**src/rtl/bcd_convert_sched.sv**
```systemverilog
// rtl/bcd_convert_sched.sv - shared sequential binary-to-BCD engine with two-port round-robin scheduler
module bcd_convert_sched #(
    parameter int WIDTH      = 32,
    parameter int INT_DIGITS = 10,
    parameter int OUT_DIGITS = 8
) (
    input  logic                    clk,
    input  logic                    rst_n,
    input  logic                    req0,
    input  logic [WIDTH-1:0]        data0,
    output logic                    gnt0,
    input  logic                    req1,
    input  logic [WIDTH-1:0]        data1,
    output logic                    gnt1,
    output logic                    busy,
    output logic                    done,
    output logic                    done_id,
    output logic [4*OUT_DIGITS-1:0] bcd_out,
    output logic                    ovf
);

    localparam int ACC_W = 4 * INT_DIGITS;
    localparam int OUT_W = 4 * OUT_DIGITS;
    localparam int CNT_W = (WIDTH > 1) ? $clog2(WIDTH) : 1;

    typedef enum logic [1:0] {
        ST_IDLE  = 2'd0,
        ST_SHIFT = 2'd1,
        ST_DONE  = 2'd2
    } state_t;

    state_t             state_q, state_d;
    logic [WIDTH-1:0]   sh_q, sh_d;
    logic [ACC_W-1:0]   acc_q, acc_d;
    logic [ACC_W-1:0]   acc_adj;
    logic [CNT_W-1:0]   cnt_q, cnt_d;
    logic               ptr_q, ptr_d;
    logic               id_q, id_d;
    logic               pick;
    logic               gnt0_q, gnt0_d;
    logic               gnt1_q, gnt1_d;
    logic               busy_q, busy_d;
    logic               done_q, done_d;
    logic               done_id_q, done_id_d;
    logic [OUT_W-1:0]   bcd_q, bcd_d;
    logic               ovf_q, ovf_d;

    // Add-3 correction: each digit 5..9 becomes 8..12, no carry into the next digit
    always_comb begin
        acc_adj = acc_q;
        for (int i = 0; i < INT_DIGITS; i++) begin
            if (acc_q[4*i +: 4] >= 4'd5) begin
                acc_adj[4*i +: 4] = acc_q[4*i +: 4] + 4'd3;
            end
        end
    end

    // Round-robin pick: a lone requester wins, on contention the pointer decides
    always_comb begin
        pick = 1'b0;
        if (req0 && req1) begin
            pick = ptr_q;
        end else if (req1) begin
            pick = 1'b1;
        end
    end

    // Next-state logic for the scheduler / double-dabble sequencer
    always_comb begin
        state_d   = state_q;
        sh_d      = sh_q;
        acc_d     = acc_q;
        cnt_d     = cnt_q;
        ptr_d     = ptr_q;
        id_d      = id_q;
        gnt0_d    = 1'b0;
        gnt1_d    = 1'b0;
        busy_d    = busy_q;
        done_d    = 1'b0;
        done_id_d = done_id_q;
        bcd_d     = bcd_q;
        ovf_d     = ovf_q;
        case (state_q)
            ST_IDLE: begin
                busy_d = 1'b0;
                if (req0 || req1) begin
                    id_d    = pick;
                    ptr_d   = ~pick;
                    sh_d    = pick ? data1 : data0;
                    acc_d   = '0;
                    cnt_d   = '0;
                    gnt0_d  = ~pick;
                    gnt1_d  = pick;
                    busy_d  = 1'b1;
                    state_d = ST_SHIFT;
                end
            end
            ST_SHIFT: begin
                {acc_d, sh_d} = {acc_adj, sh_q} << 1;
                cnt_d         = cnt_q + CNT_W'(1);
                if (cnt_q == CNT_W'(WIDTH - 1)) begin
                    state_d = ST_DONE;
                end
            end
            ST_DONE: begin
                bcd_d     = acc_q[OUT_W-1:0];
                ovf_d     = |(acc_q >> OUT_W);
                done_id_d = id_q;
                done_d    = 1'b1;
                state_d   = ST_IDLE;
            end
            default: begin
                state_d = ST_IDLE;
                busy_d  = 1'b0;
            end
        endcase
    end

    // State and registered outputs; reset discards any in-flight conversion
    always_ff @(posedge clk or negedge rst_n) begin
        if (!rst_n) begin
            state_q   <= ST_IDLE;
            sh_q      <= '0;
            acc_q     <= '0;
            cnt_q     <= '0;
            ptr_q     <= 1'b0;
            id_q      <= 1'b0;
            gnt0_q    <= 1'b0;
            gnt1_q    <= 1'b0;
            busy_q    <= 1'b0;
            done_q    <= 1'b0;
            done_id_q <= 1'b0;
            bcd_q     <= '0;
            ovf_q     <= 1'b0;
        end else begin
            state_q   <= state_d;
            sh_q      <= sh_d;
            acc_q     <= acc_d;
            cnt_q     <= cnt_d;
            ptr_q     <= ptr_d;
            id_q      <= id_d;
            gnt0_q    <= gnt0_d;
            gnt1_q    <= gnt1_d;
            busy_q    <= busy_d;
            done_q    <= done_d;
            done_id_q <= done_id_d;
            bcd_q     <= bcd_d;
            ovf_q     <= ovf_d;
        end
    end

    assign gnt0    = gnt0_q;
    assign gnt1    = gnt1_q;
    assign busy    = busy_q;
    assign done    = done_q;
    assign done_id = done_id_q;
    assign bcd_out = bcd_q;
    assign ovf     = ovf_q;

endmodule

```
**config.mk**
```make
export PLATFORM = ihp-sg13g2
export DESIGN_NAME = bcd_convert_sched
export DESIGN_NICKNAME = d
export VERILOG_FILES = /design/src/rtl/bcd_convert_sched.sv
export SDC_FILE = /design/constraint.sdc
export NUM_CORES = 1
export LEC_CHECK = 0
export ABC_AREA = 0
export BUFFER_PORTS_ARGS = -buffer_cell sg13g2_buf_2
export CAP_MARGIN = 15
export CORE_MARGIN = 25
export CORE_UTILIZATION = 40
export CTS_BUF_LIST = sg13g2_buf_2
export CTS_CLUSTER_DIAMETER = 40
export DETAILED_ROUTE_END_ITERATION = 8
export GPL_ROUTABILITY_DRIVEN = 0
export MAX_ROUTING_LAYER = Metal4
export PLACE_DENSITY_LB_ADDON = 0.3
export SYNTH_ARGS = -nofsm -noshare
export SYNTH_HDL_FRONTEND = slang
export SYNTH_SLANG_ARGS = --single-unit
```
**constraint.sdc**
```tcl
create_clock -name clk -period 2.65 [get_ports clk]
set_clock_uncertainty 0.2 [all_clocks]
set_input_delay 0.53 -clock clk [delete_from_list [all_inputs] [get_ports clk]]
set_output_delay 0.53 -clock clk [all_outputs]
set_load 0.1 [all_outputs]
```
**ihp-sg13g2_excerpts/config.mk**
```make
# From ihp-sg13g2/config.mk (excerpt)
# The design's config.mk overrides what is set with ?=.
export DONT_USE_CELLS += \
sg13g2_lgcp_1 \
sg13g2_sighold \
sg13g2_slgcp_1 \
sg13g2_dfrbp_2
export CORE_MARGIN ?= 17.5
export PLACE_DENSITY ?= 0.65
export MIN_ROUTING_LAYER    ?= Metal2
export MAX_ROUTING_LAYER    ?= Metal5
```
**ihp-sg13g2_excerpts/tech.lef**
```lef
# From ihp-sg13g2/lef/sg13g2_tech.lef (excerpt)
LAYER Metal1
  TYPE ROUTING ;
  DIRECTION HORIZONTAL ;
  PITCH 0.42 ;
  WIDTH 0.16 ;
END Metal1
LAYER Metal2
  TYPE ROUTING ;
  DIRECTION VERTICAL ;
  PITCH 0.48 ;
  WIDTH 0.20 ;
END Metal2
LAYER Metal3
  TYPE ROUTING ;
  DIRECTION HORIZONTAL ;
  PITCH 0.42 ;
  WIDTH 0.20 ;
END Metal3
LAYER Metal4
  TYPE ROUTING ;
  DIRECTION VERTICAL ;
  PITCH 0.48 ;
  WIDTH 0.20 ;
END Metal4
LAYER Metal5
  TYPE ROUTING ;
  DIRECTION HORIZONTAL ;
  PITCH 0.42 ;
  WIDTH 0.20 ;
END Metal5
# From ihp-sg13g2/lef/sg13g2_stdcell.lef (excerpt)
SITE CoreSite
  CLASS CORE ;
  SIZE 0.48 BY 3.78 ;
END CoreSite
```
**ihp-sg13g2_excerpts/setRC.tcl**
```tcl
# From ihp-sg13g2/setRC.tcl (excerpt)
# Resistance in kohm and capacitance in pF, per um of wire. Final timing uses extracted values instead.
set_layer_rc -layer Metal2 -resistance 2.53519E-03 -capacitance 1.69121E-04
set_layer_rc -layer Metal3 -resistance 1.54329E-03 -capacitance 1.82832E-04
set_layer_rc -layer Metal4 -resistance 6.31424E-04 -capacitance 1.66454E-04
set_layer_rc -layer Metal5 -resistance 6.84051E-04 -capacitance 8.57431E-05
set_wire_rc -signal -resistance 2.07259E-03 -capacitance 1.73072E-04
set_wire_rc -clock -resistance 2.48603E-03 -capacitance 1.44812E-04
```
**ihp-sg13g2_excerpts/cells.lib**
```liberty
/* Excerpt of the cell library that the flow read, with its values unchanged. Cells: for some kinds
   of gate, the type with the most instances after synthesis. Some cells of the worst setup path
   after layout are included. Some of that path's arcs have their delay table, with only the index
   points near the path's slews and loads. Where several tables fit an arc's edges, the slowest sets
   its delay; tables that set no delay on this path are left out. Everything else is left out. */
/* ihp-sg13g2/lib/sg13g2_stdcell_typ_1p20V_25C.lib */
library (sg13g2_stdcell_typ_1p20V_25C) {
  delay_model : table_lookup;
  capacitive_load_unit (1,pf);
  leakage_power_unit : "1pW";
  time_unit : "1ns";
  voltage_unit : "1V";
  input_threshold_pct_fall : 50;
  input_threshold_pct_rise : 50;
  nom_temperature : 25;
  nom_voltage : 1.2;
  output_threshold_pct_fall : 50;
  output_threshold_pct_rise : 50;
  slew_lower_threshold_pct_fall : 20;
  slew_lower_threshold_pct_rise : 20;
  slew_upper_threshold_pct_fall : 80;
  slew_upper_threshold_pct_rise : 80;
  operating_conditions (sg13g2_stdcell_typ_1p20V_25C) {
    process : 1;
    temperature : 25;
    voltage : 1.2;
  }
  lu_table_template (TIMING_DELAY_7x7ds1) {
    variable_1 : input_net_transition;
    variable_2 : total_output_net_capacitance;
  }
  cell (sg13g2_a22oi_1) {
    area : 10.8486;
    cell_leakage_power : 138.865;
    pin (Y) {
      direction : "output";
      function : "!((A1*A2)+(B1*B2))";
      max_capacitance : 0.3;
      timing () {
        related_pin : "B1";
        timing_sense : negative_unate;
        timing_type : combinational;
        when : "(A1 * !A2)";
        cell_fall (TIMING_DELAY_7x7ds1) {
          index_1 ("0.0966, 0.174");
          index_2 ("0.001, 0.0234");
          values ( \
            "0.0650739, 0.169775", \
            "0.0807496, 0.201356" \
          );
        }
      }
    }
    pin (A1) {
      direction : "input";
      capacitance : 0.00310361;
    }
    pin (A2) {
      direction : "input";
      capacitance : 0.00309569;
    }
    pin (B1) {
      direction : "input";
      capacitance : 0.00303787;
    }
    pin (B2) {
      direction : "input";
      capacitance : 0.00301539;
    }
  }
  cell (sg13g2_buf_1) {
    area : 7.2576;
    pin (X) {
      direction : "output";
      function : "A";
      max_capacitance : 0.3;
      timing () {
        related_pin : "A";
        timing_sense : positive_unate;
        timing_type : combinational;
        cell_rise (TIMING_DELAY_7x7ds1) {
          index_1 ("0.0966, 0.174, 0.3294, 0.6408");
          index_2 ("0.001, 0.0234, 0.039");
          values ( \
            "0.0829743, 0.149228, 0.192875", \
            "0.103788, 0.170779, 0.214343", \
            "0.132908, 0.202704, 0.246186", \
            "0.172056, 0.249008, 0.292117" \
          );
        }
      }
    }
    pin (A) {
      direction : "input";
      capacitance : 0.00226339;
    }
  }
  cell (sg13g2_dfrbpq_1) {
    area : 48.9888;
    cell_leakage_power : 510.516;
    pin (Q) {
      direction : "output";
      function : "IQ";
      max_capacitance : 0.3;
      timing () {
        related_pin : "CLK";
        timing_sense : non_unate;
        timing_type : rising_edge;
        cell_rise (TIMING_DELAY_7x7ds1) {
          index_1 ("0.0186, 0.0966");
          index_2 ("0.0234, 0.039");
          values ( \
            "0.221556, 0.264872", \
            "0.259702, 0.303134" \
          );
        }
      }
    }
    pin (CLK) {
      direction : "input";
      capacitance : 0.00276968;
    }
    pin (D) {
      direction : "input";
      capacitance : 0.00141962;
    }
    pin (RESET_B) {
      direction : "input";
      capacitance : 0.00508666;
    }
    ff (IQ,IQN) {
      clear : "RESET_B'";
      clocked_on : "CLK";
      next_state : "D";
    }
  }
  cell (sg13g2_inv_1) {
    area : 5.4432;
    cell_leakage_power : 63.0032;
    pin (Y) {
      direction : "output";
      function : "!(A)";
      max_capacitance : 0.3;
    }
    pin (A) {
      direction : "input";
      capacitance : 0.00286745;
    }
  }
  cell (sg13g2_mux2_1) {
    area : 18.144;
    cell_leakage_power : 246.339;
    pin (X) {
      direction : "output";
      function : "(!S*A0)+(S*A1)";
      max_capacitance : 0.3;
    }
    pin (A0) {
      direction : "input";
      capacitance : 0.00278055;
    }
    pin (A1) {
      direction : "input";
      capacitance : 0.00288461;
    }
    pin (S) {
      direction : "input";
      capacitance : 0.00505031;
    }
  }
  cell (sg13g2_nor2b_1) {
    area : 9.072;
    pin (Y) {
      direction : "output";
      function : "!(A+!B_N)";
      max_capacitance : 0.3;
      timing () {
        related_pin : "B_N";
        timing_sense : positive_unate;
        timing_type : combinational;
        cell_rise (TIMING_DELAY_7x7ds1) {
          index_1 ("0.0966, 0.174");
          index_2 ("0.039, 0.0648");
          values ( \
            "0.327056, 0.475574", \
            "0.348764, 0.49739" \
          );
        }
      }
    }
    pin (A) {
      direction : "input";
      capacitance : 0.00292348;
    }
    pin (B_N) {
      direction : "input";
      capacitance : 0.00226593;
    }
  }
  cell (sg13g2_o21ai_1) {
    area : 9.072;
    cell_leakage_power : 126.64;
    pin (Y) {
      direction : "output";
      function : "!((A1+A2)*B1)";
      max_capacitance : 0.3;
      timing () {
        related_pin : "B1";
        timing_sense : negative_unate;
        timing_type : combinational;
        when : "(!A1 * A2)";
        cell_rise (TIMING_DELAY_7x7ds1) {
          index_1 ("0.0186, 0.0966");
          index_2 ("0.001, 0.0234, 0.039");
          values ( \
            "0.0262113, 0.103863, 0.156151", \
            "0.049992, 0.147256, 0.200681" \
          );
        }
      }
    }
    pin (A1) {
      direction : "input";
      capacitance : 0.00337155;
    }
    pin (A2) {
      direction : "input";
      capacitance : 0.0033406;
    }
    pin (B1) {
      direction : "input";
      capacitance : 0.00320963;
    }
  }
}
```
# Word level (Yosys, flattened, before mapping)
# Cells that the tools add are included.
[word_totals]
reg_bits = 119
inputBits = 68
output_inout_bits = 38
elab_cells = 78
[classes]
n_addsub = 11
magnitude_cmp = 10
eq_ne = 5
n_mux = 29
bitwise_logic = 1
n_reduce_logical = 9
[ops]
columns = ["op", "n"]
rows = [
  ["40-bit one-hot mux with 2 select lines", 1],
  ["32-bit 2-to-1 mux", 2],
  ["32-bit one-hot mux with 2 select lines", 1],
  ["4-bit by 3-bit greater-or-equal comparator with 1-bit output, second input constant", 10],
  ["40-bit 2-to-1 mux", 1],
  ["4-bit by 2-bit adder with 4-bit output, second input constant", 9],
  ["4-bit 2-to-1 mux", 9],
  ["5-bit one-hot mux with 2 select lines", 1],
  ["1-bit 2-to-1 mux", 8],
  ["8-bit OR reduction", 1],
  ["2-bit AND reduction", 3],
  ["5-bit by 1-bit adder with 5-bit output, second input constant", 1],
  ["5-bit == test, second input constant", 1],
  ["5-bit 2-to-1 mux", 1],
  ["2-bit 2-to-1 mux", 2],
  ["2-bit inequality test, second input constant", 2],
  ["2-bit one-hot mux with 2 select lines", 1],
  ["3-bit by 2-bit adder with 3-bit output, second input constant", 1],
  ["3-bit 2-to-1 mux", 1],
  ["2-bit by 1-bit == test with 1-bit output, second input constant", 1],
  ["2-bit == test, second input constant", 1],
  ["2-bit logical NOT", 1],
  ["1-bit one-hot mux with 2 select lines", 1],
  ["2-bit nonzero test", 1],
  ["4 further kinds", 4],
]

# Longest topological paths before layout
[logic_depth]
ltp_word = 5
mapped_depth = 7
ltp_nobuf = 4

# Worst setup path after synthesis
# Ideal clock, no wire load.
[synth_path]
kind = "input port to flip-flop"
start = "in req0"
end = "reg sh_q[10]"
arrival_ns = 1.084
required_time_ns = 2.323
path_slack_ns = 1.239
path_stages = 6
n_path_buf = 2
path_cell_list = "inv_1 o21ai_1 buf_4 buf_8 mux2_1 o21ai_1"
[synth_via]
elab_chain_len = 5
elab_cells_between_ends = 8
cone_classes = "eq/ne (1); mux (4); reduce/logical (3)"
[synth_rtl]
columns = ["item", "line", "text"]
rows = [
  ["start: declaration", "9", "input logic req0,"],
  ["1-bit logical AND", "61", "if (req0 && req1) begin"],
  ["1-bit 2-to-1 mux", "61", ""],
  ["32-bit 2-to-1 mux", "89", "sh_d = pick ? data1 : data0;"],
  ["32-bit 2-to-1 mux", "86", "if (req0 || req1) begin"],
  ["32-bit one-hot mux with 2 select lines", "83", "case (state_q)"],
  ["end signal: assignment", "123", "sh_q <= '0;"],
  ["end signal: assignment", "137", "sh_q <= sh_d;"],
  ["end: declaration", "33", "logic [WIDTH-1:0] sh_q, sh_d;"],
]
# Several ways; a longest one is shown, not always the timed one. The select of a mux whose other input is x is not followed.
# A chain may end at the register's enable or synchronous reset.

# Final worst setup path
[layout_path]
start = "reg state_q[0]"
end = "reg sh_q[28]"
[layout_via]
elab_chain_len = 3
elab_cells_between_ends = 6
cone_classes = "eq/ne (2); mux (1); reduce/logical (3)"
[layout_rtl]
columns = ["item", "line", "text"]
rows = [
  ["start: declaration", "32", "state_t state_q, state_d;"],
  ["start signal: assignment", "136", "state_q <= state_d;"],
  ["2-bit by 1-bit == test with 1-bit output or 2-bit logical NOT (tied branches)", "83", ""],
  ["2-bit nonzero test (no source line) or 2-bit inequality test (tied branches)", "n/a", ""],
  ["2-bit AND reduction (no source line)", "n/a", ""],
]
# Several ways; a longest one is shown, not always the timed one.

# Cells and area after synthesis, for the excerpt's cell types
[synth_cell_usage]
columns = ["cell", "n", "total_area_um2"]
rows = [
  ["dfrbpq_1", 119, 5829.7],
  ["inv_1", 76, 413.7],
  ["o21ai_1", 68, 616.9],
  ["mux2_1", 66, 1197.5],
  ["a22oi_1", 45, 488.2],
  ["buf_1", 9, 65.3],
  ["nor2b_1", 1, 9.1],
  ["other types (21)", 212, 2333.3],
  ["total", 596, 10953.6],
]

# Worst setup path after layout, arc by arc
# Extracted parasitics: loads include the wires, and delays are computed at the effective capacitance, not at the whole load.
[layout_path_start]
kind = "flip-flop to flip-flop"
launch_clk_at_ns = 0.4176
[layout_path_arcs]
columns = ["cell", "pins", "edge_in_out", "wire_delay_in_ns", "in_slew_ns", "load_pF", "arc_delay_ns"]
rows = [
  ["dfrbpq_1", "CLK -> Q", "rise -> rise", 0.0000, 0.0517, 0.0266, 0.2463],
  ["nor2b_1", "B_N -> Y", "rise -> rise", 0.0002, 0.1137, 0.0408, 0.3415],
  ["buf_1", "A -> X", "rise -> rise", 0.0003, 0.3446, 0.0273, 0.2156],
  ["buf_1", "A -> X", "rise -> rise", 0.0006, 0.1191, 0.0357, 0.1895],
  ["buf_1", "A -> X", "rise -> rise", 0.0005, 0.1511, 0.0360, 0.1994],
  ["a22oi_1", "B1 -> Y", "rise -> fall", 0.0003, 0.1525, 0.0066, 0.1054],
  ["o21ai_1", "B1 -> Y", "fall -> rise", 0.0001, 0.0764, 0.0021, 0.0482],
]
[layout_capture]
arrival_ns = 1.7654
required_time_ns = 2.7449
path_slack_ns = 0.9794

==> insert_results.sql <==
INSERT INTO impl_metrics (metric_group, metric, value, unit) VALUES
('status', 'outcome', 'finished with violations', ''),
('status', 'violated_checks', 'max-fanout violations', ''),
('logic_synthesis', 'post-synth-top-count-cell', 'dfrbpq_1', ''),
('die', 'core_area', '26800', 'um2'),
('setup_path', 'ff2ff_setup_slack', '0.98', 'ns'),
('timing', 'fanout_violations', '1', ''),
('cells_and_area', 'final_net_count', '828', ''),
('timing', 'grt_setup_unrepaired', 'false', ''),
('setup_path', 'critical_path.n_buffers_inverters', '3', ''),
('worst_hold_path', 'holdCritPathClass', 'flop to flop', ''),
('cts', 'cts-buffers-inserted', '49', ''),
('setup_path', 'start_kind', 'flop', ''),
('detailed_routing', 'tritonroute_pass_1_iters', '4', ''),
('cts', 'cts-htree-levels', '5', ''),
('global_route', 'grt_use_total', '0.0781', ''),
('cts', 'clock-sinks', '119', ''),
('global_route', 'largest_net_degree_at_the_start_of_global_routing', '17', ''),
('setup_path', 'worstPathCellList', 'nor2b_1 -> buf_1 -> buf_1 -> buf_1 -> a22oi_1 -> o21ai_1', ''),
('cells_and_area', 'finished_core_util', '0.450', ''),
('timing', 'min_period', '1.67', 'ns'),
('logic_synthesis', 'ys_types', '28', ''),
('detailed_routing', 'wl_per_cell', '25.3', 'um'),
('power', 'power-per-cell-area', '463', 'nW/um2'),
('logic_synthesis', 'synth_seq_cells', '119', ''),
('detailed_routing', 'route.detailed.drc', '0', ''),
('logic_synthesis', 'post_synth_mux_area_share', '0.109', ''),
('power', 'power_share_of_the_sequential_group', '0.628', ''),
('logic_synthesis', 'yosysSeqAreaShare', '0.532', ''),
('power', 'clockPowerShare', '0.150', ''),
('setup_path', 'setup.worst_path.end_class', 'flop', ''),
('global_route', 'grt_remaining_overflow', '0', ''),
('timing', 'final-max-slew-violation-count', '0', ''),
('setup_path', 'critical_path_cell_count', '6', ''),
('detailed_routing', 'dr.first_iter.drc_count', '272', ''),
('die', 'std_cell_rows', '43', ''),
('logic_synthesis', 'syn-cell-area', '11000', 'um2'),
('detailed_routing', 'wl_metal4', '309', 'um'),
('die', 'die-area', '46400', 'um2'),
('logic_synthesis', 'synth.largest_area_cell', 'dfrbpq_1', ''),
('timing', 'post-route-period-util', '0.630', ''),
('timing', 'worst-slew-pin-transition', '0.390', 'ns'),
('timing', 'fmaxAchievable', '599', 'MHz'),
('die', 'start_util', '0.409', ''),
('cts', 'tritoncts', 'built', ''),
('logic_synthesis', 'synth_warnings', '1', ''),
('detailed_routing', 'postRouteAntennaNets', '0', ''),
('logic_synthesis', 'syn-num-nets', '664', ''),
('detailed_routing', 'metal3_length', '9.54', 'mm'),
('cells_and_area', 'flow.area_growth_from_synthesis', '9.84', '%'),
('logic_synthesis', 'netlist_top_cells_count', 'dfrbpq_1, inv_1, o21ai_1, mux2_1, a22oi_1', ''),
('logic_synthesis', 'synth_comb_area_leader', 'compound AO/OA/AOI/OAI gates', ''),
('logic_synthesis', 'mean_instance_size_in_the_synthesized_netlist', '18.4', 'um2'),
('cts', 'cts_repair_resize_count', '0', ''),
('global_route', 'antenna_violations_before_repair', '0', ''),
('cts', 'cts_post_setup_buffers_inserted', '0', ''),
('die', 'taps', '0', ''),
('timing', 'hold_ws', '0.0964', 'ns'),
('logic_synthesis', 'post_synth_main_area_contributors', 'dfrbpq_1, mux2_1, o21ai_1', ''),
('timing', 'report.final.hold_viol_count', '0', ''),
('global_route', 'grt_pass1_wl', '30.4', 'mm'),
('timing', 'setup_tns', '0', 'ns'),
('setup_path', 'critical_path_peak_fanout', '8', ''),
('setup_path', 'arrival', '1.77', 'ns'),
('setup_path', 'worst-r2r-cell-count', '6', ''),
('cts', 'cts_buffer_depth', '3', ''),
('timing', 'setup-violations-final', '0', ''),
('detailed_routing', 'drt-total-wl', '19.4', 'mm'),
('setup_path', 'timing.critical_path.slowest_stage_cell', 'nor2b_1', ''),
('global_route', 'number_of_global_route_vias_before_repair', '4813', ''),
('power', 'power.internal', '4.08', 'mW'),
('logic_synthesis', 'synth_xor_xnor_area_share', '0.0133', '');
-- metrics by stage --
stage | worst slack (ns) | power [mW] | cells | cell area, um2
2_1_floorplan | 1.24 | 4.55 | 596 | 11000
3_3_place_gp | 0.758 | 4.70 | 709 | 11500
3_5_place_dp | 0.687 | 4.77 | 709 | 11500
4_1_cts | 0.970 | 5.60 | 767 | 12000
5_1_grt | 0.807 | 5.89 | 767 | 12000
6_report | 0.979 | 5.57 | 767 | 12000
-- placed cells by master, fill, tap and decap left out, types with 17 or more instances in the layout --
cell type / n
buf_2: 157
dfrbpq_1: 119
inv_1: 85
o21ai_1: 68
mux2_1: 66
buf_1: 56
a22oi_1: 45
nand2_1: 31
nor2_1: 28
a21oi_1: 22
a21o_1: 17
-- worst paths after layout --
| kind | startpoint | endpoint |
|---|---|---|
| max | state_q[0]$_DFFE_PN0P_ | sh_q[28]$_DFFE_PN0P_ |
| min | cnt_q[4]$_DFFE_PN0P_ | cnt_q[4]$_DFFE_PN0P_ |
| max reg2reg | state_q[0]$_DFFE_PN0P_ | sh_q[28]$_DFFE_PN0P_ |
| min reg2reg | cnt_q[4]$_DFFE_PN0P_ | cnt_q[4]$_DFFE_PN0P_ |
| max in group asynchronous | rst_n | done$_DFF_PN0_ |
| min in group asynchronous | rst_n | acc_q[27]$_DFFE_PN0P_ |
-- flip-flops by register name, indices dropped and copies added, names as in the netlist --
name / count
sh_q: 32
done_id: 1
cnt_q: 5
id_q: 1
gnt1: 1
ovf: 1
bcd_out: 32
gnt0: 1
acc_q: 40
ptr_q: 1
busy: 1
state_q: 2
done: 1
-- power groups by stage --
stage	logic, mW	clock network (mW)	registers, mW
3_3_place_gp	1.19	0	3.51
3_5_place_dp	1.24	0	3.53
2_1_floorplan	1.04	0	3.52
5_1_grt	1.38	0.959	3.55
4_1_cts	1.24	0.863	3.50
6_report	1.24	0.834	3.50
-- layer usage --
| layer | up-vias | track usage | share of wire |
|---|---|---|---|
| Metal1 | 2431 | - | - |
| Metal2 | 2022 | 0.130 | 0.49 |
| Metal3 | 63 | 0.0987 | 0.49 |
| Metal4 | 0 | 0.000382 | 0.016 |
| Metal5 | - | - | 0 |
-- cells by family (layout without fill, tap and decap cells) --
group | count (synthesis) | after routing
and+or+nand+nor | 122 | 122
xor gates and xnor gates | 10 | 10
muxes | 66 | 66
buffers and inverters | 127 | 298
DFF | 119 | 119
AOI/OAI and AO/OA | 152 | 152
-- worst min-delay path: cells and delay by family, from the launching register on --
kind             cells  cell delay, ns
AO/OA/AOI/OAI        1            0.05
flip-flops           1            0.19
AND/OR/NAND/NOR      1            0.04
-- cell type report --
class                      instances  area, um2
clock inverter                     9       49.0
timing repair buffer             164       1390
clock buffer                      49        445
sequential                       119       5830
multi-input combinational        350       3910
inverter                          76        414
fill                            1600      14700
Power figures use the tool's default switching activity.
